<file path="config.mk">
export PLATFORM = ihp-sg13g2
export DESIGN_NAME = tune_sequencer
export DESIGN_NICKNAME = d
export VERILOG_FILES = /design/src/rtl/tune_sequencer.sv
export SDC_FILE = /design/constraint.sdc
export NUM_CORES = 1
export LEC_CHECK = 0
export BUFFER_PORTS_ARGS = -buffer_cell sg13g2_buf_2
export CORE_MARGIN = 18
export CORE_UTILIZATION = 50
export DETAILED_ROUTE_END_ITERATION = 8
export PLACE_DENSITY = 0.83
export SYNTH_ARGS = -nofsm -noshare
export SYNTH_HDL_FRONTEND = slang
export SYNTH_SLANG_ARGS = --single-unit
</file>
<file path="constraint.sdc">
create_clock -name clk -period 2.53 [get_ports clk]
set_clock_uncertainty 0.1 [all_clocks]
set_input_delay 0.253 -clock clk [delete_from_list [all_inputs] [get_ports clk]]
set_output_delay 0.253 -clock clk [all_outputs]
set_load 0.03 [all_outputs]
</file>
<file path="src/rtl/tune_sequencer.sv">
// Melody player: walks a note ROM (beats + period per word) and drives the tone PWM
// period/enable, with start/stop, looping and a silent articulation gap before each note ends.
module tune_sequencer #(
  parameter int ADDR_W   = 8,
  parameter int BEAT_CYC = 12_500_000,
  parameter int GAP_CYC  = 500_000
) (
  input  logic              clk,
  input  logic              rst_n,
  input  logic              start,
  input  logic              stop,
  input  logic              loop,
  output logic [ADDR_W-1:0] rom_addr,
  input  logic [23:0]       rom_data,
  output logic [19:0]       pwm_parameter,
  output logic              pwm_en,
  output logic              busy,
  output logic              done
);

  localparam int             CW       = (BEAT_CYC > 1) ? $clog2(BEAT_CYC) : 1;
  localparam logic [CW-1:0]  CYC_LAST = CW'(BEAT_CYC - 1);
  localparam logic [CW-1:0]  CYC_GAP  = CW'(BEAT_CYC - 1 - GAP_CYC);
  localparam bit             HAS_GAP  = (GAP_CYC != 0);

  typedef enum logic [1:0] {S_IDLE, S_FETCH, S_LOAD, S_PLAY} state_t;

  state_t            state, state_d;
  logic [ADDR_W-1:0] addr_d;
  logic [19:0]       param_d;
  logic              en_d, done_d;
  logic [3:0]        beat_cnt, beat_d;
  logic [CW-1:0]     cyc_cnt, cyc_d;

  logic [3:0]  rom_beats;
  logic [19:0] rom_period;
  logic        last_beat;

  assign rom_beats  = rom_data[23:20];
  assign rom_period = rom_data[19:0];
  assign last_beat  = (beat_cnt == 4'd1);
  assign busy       = (state != S_IDLE);

  always_ff @(posedge clk) begin
    if (!rst_n) begin
      state         <= S_IDLE;
      rom_addr      <= '0;
      pwm_parameter <= '0;
      pwm_en        <= 1'b0;
      done          <= 1'b0;
      beat_cnt      <= '0;
      cyc_cnt       <= '0;
    end else begin
      state         <= state_d;
      rom_addr      <= addr_d;
      pwm_parameter <= param_d;
      pwm_en        <= en_d;
      done          <= done_d;
      beat_cnt      <= beat_d;
      cyc_cnt       <= cyc_d;
    end
  end

  always_comb begin
    state_d = state;
    addr_d  = rom_addr;
    param_d = pwm_parameter;
    en_d    = pwm_en;
    done_d  = 1'b0;
    beat_d  = beat_cnt;
    cyc_d   = cyc_cnt;
    case (state)
      S_IDLE: begin
        en_d = 1'b0;
        if (start) begin
          addr_d  = '0;
          state_d = S_FETCH;
        end
      end
      S_FETCH: begin
        en_d    = 1'b0;
        state_d = S_LOAD;
      end
      S_LOAD: begin
        if (rom_beats == 4'd0) begin
          if (loop) begin
            addr_d  = '0;
            state_d = S_FETCH;
          end else begin
            done_d  = 1'b1;
            state_d = S_IDLE;
          end
        end else begin
          param_d = rom_period;
          beat_d  = rom_beats;
          cyc_d   = '0;
          en_d    = (rom_period != 20'd0);
          state_d = S_PLAY;
        end
      end
      S_PLAY: begin
        // Gap drops the enable early on the last beat; period stays put until next LOAD.
        if (HAS_GAP && last_beat && cyc_cnt == CYC_GAP)
          en_d = 1'b0;
        if (cyc_cnt == CYC_LAST) begin
          cyc_d = '0;
          if (last_beat) begin
            addr_d  = rom_addr + ADDR_W'(1);
            en_d    = 1'b0;
            state_d = S_FETCH;
          end else begin
            beat_d = beat_cnt - 4'd1;
          end
        end else begin
          cyc_d = cyc_cnt + CW'(1);
        end
      end
      default: state_d = S_IDLE;
    endcase
    if (stop) begin
      state_d = S_IDLE;
      addr_d  = rom_addr;
      param_d = pwm_parameter;
      en_d    = 1'b0;
      done_d  = 1'b0;
    end
  end

endmodule

</file>
# Word-level counts from Yosys, hierarchy flattened
# Cells that the tools add are included.
dict set report classes {
  addsub 3
  bitwise_logic 4
  reduce_logical 15
  mul 0
  n_shift 0
  order_cmp 0
  eq_ne 13
  muxes 25
  div_mod_pow 0
}
# op n
set ops {}
lappend ops {{equality test 24 bit (second input constant)} 2}
lappend ops {{2-to-1 mux 24 bit} 2}
lappend ops {{case mux 24 bit (2 select lines)} 1}
lappend ops {{2-to-1 mux 8 bit} 5}
lappend ops {{adder 24 x 1 -> 24 bit (second input constant)} 1}
lappend ops {{case mux 8 bit (3 select lines)} 1}
lappend ops {{nonzero test 20 bit} 1}
lappend ops {{!= test 2 bit (second input constant)} 7}
lappend ops {{2-to-1 mux 4 bit} 3}
lappend ops {{adder 8 x 1 -> 8 bit (second input constant)} 1}
lappend ops {{2-to-1 mux 2 bit} 4}
lappend ops {{case mux 2 bit (4 select lines)} 1}
lappend ops {{case mux 4 bit (2 select lines)} 1}
lappend ops {{AND reduction 7 bit} 1}
lappend ops {{2-to-1 mux 1 bit} 6}
lappend ops {{AND reduction 3 bit} 2}
lappend ops {{equality test 2 bit (second input constant)} 2}
lappend ops {{equality test 4 x 1 -> 1 bit (second input constant)} 1}
lappend ops {{logical NOT 4 bit} 1}
lappend ops {{inverter 1 bit} 4}
lappend ops {{AND reduction 4 bit} 1}
lappend ops {{nonzero test 2 bit} 2}
lappend ops {{OR reduction 2 bit} 2}
lappend ops {{OR reduction 4 bit} 1}
lappend ops {{7 further kinds} 7}
dict set report totals {
  input_bits 29
  ramBits 0
  rom_bits 0
  mem_count 0
  reg_bits 60
  out_inout_bits 31
  latchBits 0
}

# Depth between registers and ports, before layout
# Gate-level depths: netlist (run 1).
dict set report depth {
  ltp_word 6
  ltp_mapped 8
  ltp_nobuf 6
}

# Worst setup path before layout (run 1)
# Ideal clock, no wire load.
dict set report synth_path {
  kind {register to register}
  start {register cyc_cnt[0]}
  end {register cyc_cnt[23]}
  required_ps 2311
  arrival_ps 1129
  n_path_buf 1
  setup_time_ps 119
  path_slack_ps 1182
  period_less_slack_ps 1348
  path_stages_with_launch 8
  path_cell_list {dfrbpq_1 > nand3_1 > or4_1 > buf_4 > nor3_2 > nand3_1 > or3_1 > nand3_1}
}
dict set report synth_between {
  elab_chain_len 3
  elab_cells_between_ends 4
  classes_between {1 x add/sub; 1 x eq/ne; 2 x mux}
}
# item line
set synth_rtl {}
lappend synth_rtl {{start, declared} 33} ;# logic [CW-1:0] cyc_cnt, cyc_d;
lappend synth_rtl {{start signal, assigned} 60} ;# cyc_cnt <= cyc_d;
lappend synth_rtl {{adder 24 x 1 -> 24 bit or equality test 24 bit (tied branches)} {115, 105}}
lappend synth_rtl {{2-to-1 mux 24 bit *} 105} ;# if (cyc_cnt == CYC_LAST) begin
lappend synth_rtl {{case mux 24 bit (2 select lines) *} 72} ;# case (state)
# Every way passes the cells marked *; elsewhere a longest branch is shown, timed or not.
# A chain may end at the register's enable or synchronous reset.

# Worst setup path in the final report (run 1)
# Ends and elaborated chain as after synthesis.

==> flow_summary_export.csv, run 1 <==
group,metric,value,unit
finish,design_area,0.00765,mm^2
detailed_routing,drc,0,
global_routing,antenna_found_initial,0,
clocking,cts_setup_buffers,0,
finish,area_delta_synth_final,26.9,%
logic_synthesis,synth_top_area_share,48.8,%
power,power,2140,uW
logic_synthesis,ys_top_cells_by_area,"dfrbpq_1 (49%), a21oi_1 (8.4%), o21ai_1 (6.3%)",
clocking,cts-buffers-inserted,17,
setup_path,startpoint_type,"flop",
logic_synthesis,synth.largest_area_cell,"dfrbpq_1",
sta,finalCritPeriodShare,67.3,%
finish,multi_input_area,0.00286,mm^2
finish,nNetsFinal,579,
floorplan,initial_core_util,52.0,%
logic_synthesis,syn-cell-area,0.00603,mm^2
setup_path,cp-end-kind,"flop",
placed_design,dpl_cell_area,0.00697,mm^2
clocking,cts.path.max_buffers,2,
global_routing,grt_usage,8.52,%
sta,layout_min_cycle_time,1.70,ns
logic_synthesis,synth_seq_cells,60,
detailed_routing,finalWirelength,12700,um
finish,seq_area,0.00294,mm^2
sta,final-hold-violation-count,0,
floorplan,taps,0,
floorplan,die_x,146,um
finish,diodes,0,
logic_synthesis,yosysWarnings,1,
floorplan,core_area,0.0116,mm^2
sta,rsz0062_at_grt,"no",
detailed_routing,drt_iter0_drc,221,
sta,clock.fmax,587,MHz
floorplan,io_pins,60,
placed_design,portBuffers,59,
power,p_leak,0.278,uW
global_routing,gr-total-overflow,0,
global_routing,grt_pass1_wl,20600,um
detailed_routing,drt-wirelength-per-cell,23.1,um
finish,fillers,620,
detailed_routing,first_pass_iters,4,
clocking,htreeDepth,4,
floorplan,die_h,146,um
finish,final_util,66.0,%
worst_hold_path,hold_path_class,"in -> reg",
power,powerDensity,279,mW/mm^2
logic_synthesis,synth_cell_types,30,
placed_design,place_congestion,0.488,
logic_synthesis,synth_cells,397,
logic_synthesis,syn_avg_cell_area,15.2,um^2
sta,setup_viol,0,
clocking,clk_latency,0.34,ns
logic_synthesis,ys_seq_area_share,48.8,%
clocking,clk_pin_slew,0.03,ns
sta,worstMarginPinSlew,0.457,ns
detailed_routing,postRouteAntennaNets,0,
global_routing,grt_start_max_net_pins,17,
placed_design,dp.cells,515,
finish,fin_cells,552,
sta,timing.setup.tns,0,ns
finish,drive_gt1_share,14.9,%
setup_path,crit_type,"reg -> reg",
detailed_routing,routed_via_density,6.05,
global_routing,grt_pass1_vias,3400,
placed_design,dp_hpwl,9590,um
flow_run,maxCapViolCount,0,
setup_path,cp.required,2.64,ns
detailed_routing,vias,3340,
setup_path,crit_fanout,8,
sta,drv_fanout,1,
power,peakVddDrop,0.00300,V
clocking,clkSinkCount,60,
sta,max-slew-margin-rel,81.8,%
setup_path,arrival,1.82,ns
floorplan,num_rows,28,
clocking,root_buffer,"buf_4",
outcome,violations,"fanout limit",
sta,drv_slew,0,
clocking,cts_tree,"built",
floorplan,die_area,0.0213,mm^2
outcome,status,"finished, violations left",
-- worst paths after layout --
check                                       from                to  slack [ns]  depth (start not counted)
worst max-delay path                  cyc_cnt[0]       cyc_cnt[23]        0.83                          7
worst min-delay path                 rom_data[3]  pwm_parameter[3]        0.02                          3
worst max register to register        cyc_cnt[0]       cyc_cnt[23]        0.83                          7
worst min register to register  pwm_parameter[8]  pwm_parameter[8]        0.21                          2
-- flip-flops by register name (all words and copies together), names as in the netlist --
| register | cells |
|---|---|
| cyc_cnt | 24 |
| pwm_parameter | 20 |
| rom_addr | 8 |
| beat_cnt | 4 |
| state | 2 |
| done | 1 |
| pwm_en | 1 |
-- cell type report --
type | count | area share (%)
Multi-Input combinational cell | 304 | 37.3
Inverter | 13 | 0.925
Tie cell | 60 | 5.69
Sequential cell | 60 | 38.4
Timing Repair Buffer | 94 | 12.2
Clock buffer | 17 | 5.12
Clock inverter | 4 | 0.285
-- worst max-delay path: stages (launching register included) --
cell and delay (ns):
dfrbpq_1 0.24, nand3_1 0.20, or4_1 0.28, buf_1 0.16
nor3_2 0.23, nand3_1 0.17, or3_1 0.16, nand3_1 0.04
-- cells in the final DEF, fill, tap and decap left out, types with 12 or more instances in the layout --
master | Yosys | layout
dlygate4sd3_1 | 0 | 16
buf_2 | 4 | 59
a21o_1 | 12 | 12
nand2_1 | 51 | 51
dfrbpq_1 | 60 | 60
buf_8 | 0 | 16
nor2_1 | 31 | 31
a21oi_1 | 56 | 56
tiehi | 1 | 60
inv_1 | 13 | 17
buf_1 | 14 | 19
nand3_1 | 24 | 24
o21ai_1 | 42 | 42
-- report_power, final --
group | switching [uW] | internal [uW]
registers | 2.68 | 1290
logic | 54.8 | 39.2
clock network | 270 | 480
total | 327 | 1810
-- per-stage QoR --
step	setup WS, ns	hold WS (ns)
floorplan	1.18	0.176
global placement	0.856	0.196
detailed placement	0.755	0.200
CTS	0.884	0.000980
global route	0.718	0.00118
finish	0.826	0.0177
-- per-layer routing --
layer / vias up / wire (um) / global-route usage [%]
Metal1: 1703 / - / -
Metal2: 1507 / 6920 / 22.8
Metal3: 130 / 5130 / 12.5
Metal4: 0 / 675 / 0.174
Metal5: - / 0 / 0
-- synthesized netlist by cell type --
master and n:
dfrbpq_1 60, a21oi_1 56, nand2_1 51, o21ai_1 42
nor2_1 31, nand3_1 24, buf_1 14, inv_1 13
a21o_1 12, nand2b_1 11, nor3_1 10, nor4_1 10
and2_1 7, xor2_1 7, a221oi_1 6, nand4_1 6
nor2b_1 5, and4_1 4, buf_2 4, or4_1 4
a22oi_1 3, nand3b_1 3, nor3_2 3, or2_1 3
nor2_2 2, or3_1 2, a21oi_2 1, buf_4 1
tiehi 1, xnor2_1 1
-- logic make-up (layout without fill, tap and decap cells) --
kind of cell / count (synthesis) / count (layout) / share of synthesized area (%)
XOR/XNOR: 8 / 8 / 1.93
flip-flops: 60 / 60 / 48.8
other: 1 / 60 / 0.120
buffers and inverters: 32 / 128 / 3.70
AO/OA/AOI/OAI: 120 / 120 / 19.5
AND/OR/NAND/NOR: 176 / 176 / 26.0
-- repair_timing --
action	CTS	global route
endpoints found under the setup margin	0	0
hold buffers	15	1
resized for setup	0	0
hold endpoints to repair	15	1
(Power assumes the default switching activity.)
==> run 2, diff against run 1 <==
ABC_AREA = 1   (was unset)
PLACE_DENSITY = 0.84   (was 0.83)
clock period = 1.7 ns   (was 2.53 ns; I/O delays follow)
==> run 2 against run 1 <==
Net effect: critical path type unchanged; the run still ends with fanout limit unresolved; design area shrank 0.52%; highest routed layer is now Metal5; synthesized area shrank 7.5%; sequential share of layout area grew 0.27 points.
==> flow_summary_export.csv, run 2 <==
group,metric,value,unit
detailed_routing,routed_via_density,5.72,
logic_synthesis,ys_top_cells_by_area,"dfrbpq_1 (53%), a21oi_1 (10%), inv_1 (5.8%)",
logic_synthesis,synth_top_area_share,52.7,%
power,p_seq_share,59.5,%
clocking,clk_latency,0.32,ns
sta,timing.setup.tns,0,ns
setup_path,startpoint_type,"flop",
sta,drv_slew,0,
detailed_routing,metal3_length,4960,um
logic_synthesis,synth_ff_type,"dfrbpq_1",
logic_synthesis,synthSimpleGateAreaFrac,21.1,%
detailed_routing,drc,0,
outcome,status,"finished, violations left",
power,combPwrFrac,6.5,%
sta,max-slew-margin-rel,91.6,%
power,powerDensity,432,mW/mm^2
detailed_routing,drt-wirelength-per-cell,22.3,um
floorplan,core_area,0.0107,mm^2
sta,layout_setup_ws,0.0232,ns
sta,final-hold-violation-count,0,
logic_synthesis,syn_avg_cell_area,14.7,um^2
clocking,htreeDepth,4,
logic_synthesis,synth_comb_area_leader,"simple AND/OR/NAND/NOR gates",
clocking,cts.path.max_buffers,2,
finish,final_cell_mix,"a21oi_1 (64), buf_2 (63), inv_1 (61)",
sta,timing.hold.ws,0.0278,ns
logic_synthesis,synthMuxAreaShare,0,%
floorplan,die_h,142,um
detailed_routing,wl_metal2,7090,um
global_routing,gr-total-overflow,0,
logic_synthesis,synth_common_cells,"a21oi_1 (64), dfrbpq_1 (60), inv_1 (59)",
finish,design_area,0.00761,mm^2
logic_synthesis,synth.most_common_cell,"a21oi_1",
finish,final_common_cell,"a21oi_1",
floorplan,num_rows,27,
finish,nNetsFinal,594,
finish,diodes,0,
setup_path,crit_fanout,3,
detailed_routing,vias,3244,
global_routing,antenna_found_initial,0,
sta,clock.fmax,596,MHz
placed_design,dpl_cell_area,0.00660,mm^2
sta,finalCritPeriodShare,98.6,%
setup_path,crit_type,"reg -> reg",
placed_design,place_ws,-0.00899,ns
setup_path,cp.required,1.80,ns
detailed_routing,wl_metal4,572,um
power,p_sw,538,uW
logic_synthesis,syn-cell-area,0.00557,mm^2
power,cell_internal_pwr,2740,uW
detailed_routing,finalWirelength,12600,um
floorplan,io_pins,60,
sta,drv_fanout,1,
finish,drive_gt1_share,18.3,%
placed_design,dp_hpwl,8450,um
sta,setup_viol,0,
clocking,cts_tree,"built",
logic_synthesis,synth.largest_area_cell,"dfrbpq_1",
floorplan,die_x,142,um
clocking,clk_pin_slew,0.03,ns
power,power,3280,uW
global_routing,grt_pass1_wl,19700,um
detailed_routing,first_pass_iters,4,
clocking,cts-buffers-inserted,17,
floorplan,taps,0,
power,p_clk_share,34.0,%
logic_synthesis,synth_cells,378,
logic_synthesis,synth_cell_types,26,
logic_synthesis,synth-compound-area-share,17.3,%
placed_design,portBuffers,59,
power,p_leak,0.251,uW
sta,layout_min_cycle_time,1.68,ns
global_routing,grt_start_max_net_pins,17,
clocking,root_buffer,"buf_4",
finish,top_register,"cyc_cnt",
logic_synthesis,ys_seq_area_share,52.7,%
setup_path,cp-end-kind,"flop",
logic_synthesis,yosysWarnings,1,
clocking,clkSinkCount,60,
logic_synthesis,yosys.area_share.xor_xnor,0.521,%
flow_run,maxCapViolCount,0,
global_routing,grt_usage,8.78,%
worst_hold_path,hold_path_class,"in -> reg",
detailed_routing,drt_iter0_drc,244,
floorplan,die_area,0.0200,mm^2
sta,rsz0062_at_grt,"yes",
finish,largest_reg_flops,24,
floorplan,initial_core_util,52.0,%
finish,area_delta_synth_final,36.5,%
finish,fillers,457,
logic_synthesis,synth_seq_cells,60,
power,peakVddDrop,0.00505,V
setup_path,arrival,1.78,ns
sta,worstMarginPinSlew,0.211,ns
power,sw_frac_of_total,16.4,%
placed_design,place_congestion,0.436,
global_routing,grt_pass1_vias,3044,
outcome,violations,"fanout limit",
finish,top_regs,"cyc_cnt x24, pwm_parameter x20, rom_addr x8",
detailed_routing,postRouteAntennaNets,0,
run 2: power groups by stage:
stage	registers [uW]	clock network (uW)	logic (uW)
after floorplan	1980	0	82.3
after global placement	1970	0	155
after detailed placement	1970	0	160
after CTS	1950	1140	197
after global routing	1950	1200	234
final	1950	1120	214
run 2: cell families after synthesis:
group,after synthesis
compound gates,104
xor+xnor,2
buf+inv,75
flops,60
other cells,1
simple gates,136
run 2: per-layer routing:
layer	vias up	share of wire [%]	GRT usage [%]
Metal5	-	0.063	0
Metal1	1637	-	-
Metal3	118	39	12.2
Metal4	2	4.5	0.117
Metal2	1487	56	24.4
run 2: layout make-up:
class                           count  area [um^2]  share of cell area [%]
Clock buffer                       17          392                    5.15
Clock inverter                      4         21.8                   0.286
Inverter                           61          339                    4.46
Multi-Input combinational cell    242         2220                    29.1
Sequential cell                    60         2940                    38.7
Tie cell                           60          435                    5.72
Timing Repair Buffer              123         1260                    16.5
run 2: repair_timing:
| item | in CTS | in global routing |
|---|---|---|
| gates resized for setup | 0 | 20 |
| hold endpoints to repair | 25 | 0 |
| hold buffers | 27 | 0 |
| endpoints found under the setup margin | 0 | 40 |
| setup buffers | 0 | 11 |
run 2: critical path, cell delays in order, from the launching register on:
cell and delay, ns:
dfrbpq_2 0.20, nand3_1 0.14, nor3_2 0.13, nand4_1 0.13
buf_2 0.11, nor3_2 0.11, nand4_1 0.20, buf_2 0.14
nor2_2 0.06, inv_2 0.04, buf_1 0.06, a22oi_1 0.08
nor3_2 0.06
run 2: per-stage QoR:
stage	utilization (%)	cells
floorplan	-	437
detailed placement	61.6	508
global placement	61.6	508
CTS	69.5	556
global route	70.9	567
finish	70.9	567
run 2: worst paths after layout:
| kind | startpoint | to | slack, ns | cells past startpoint |
|---|---|---|---|---|
| setup / recovery | cyc_cnt[0] | cyc_cnt[20] | 0.02 | 12 |
| hold / removal | rom_data[22] | beat_cnt[2] | 0.03 | 5 |
| setup reg to reg | cyc_cnt[0] | cyc_cnt[20] | 0.02 | 12 |
| hold reg to reg | pwm_parameter[15] | pwm_parameter[15] | 0.18 | 2 |
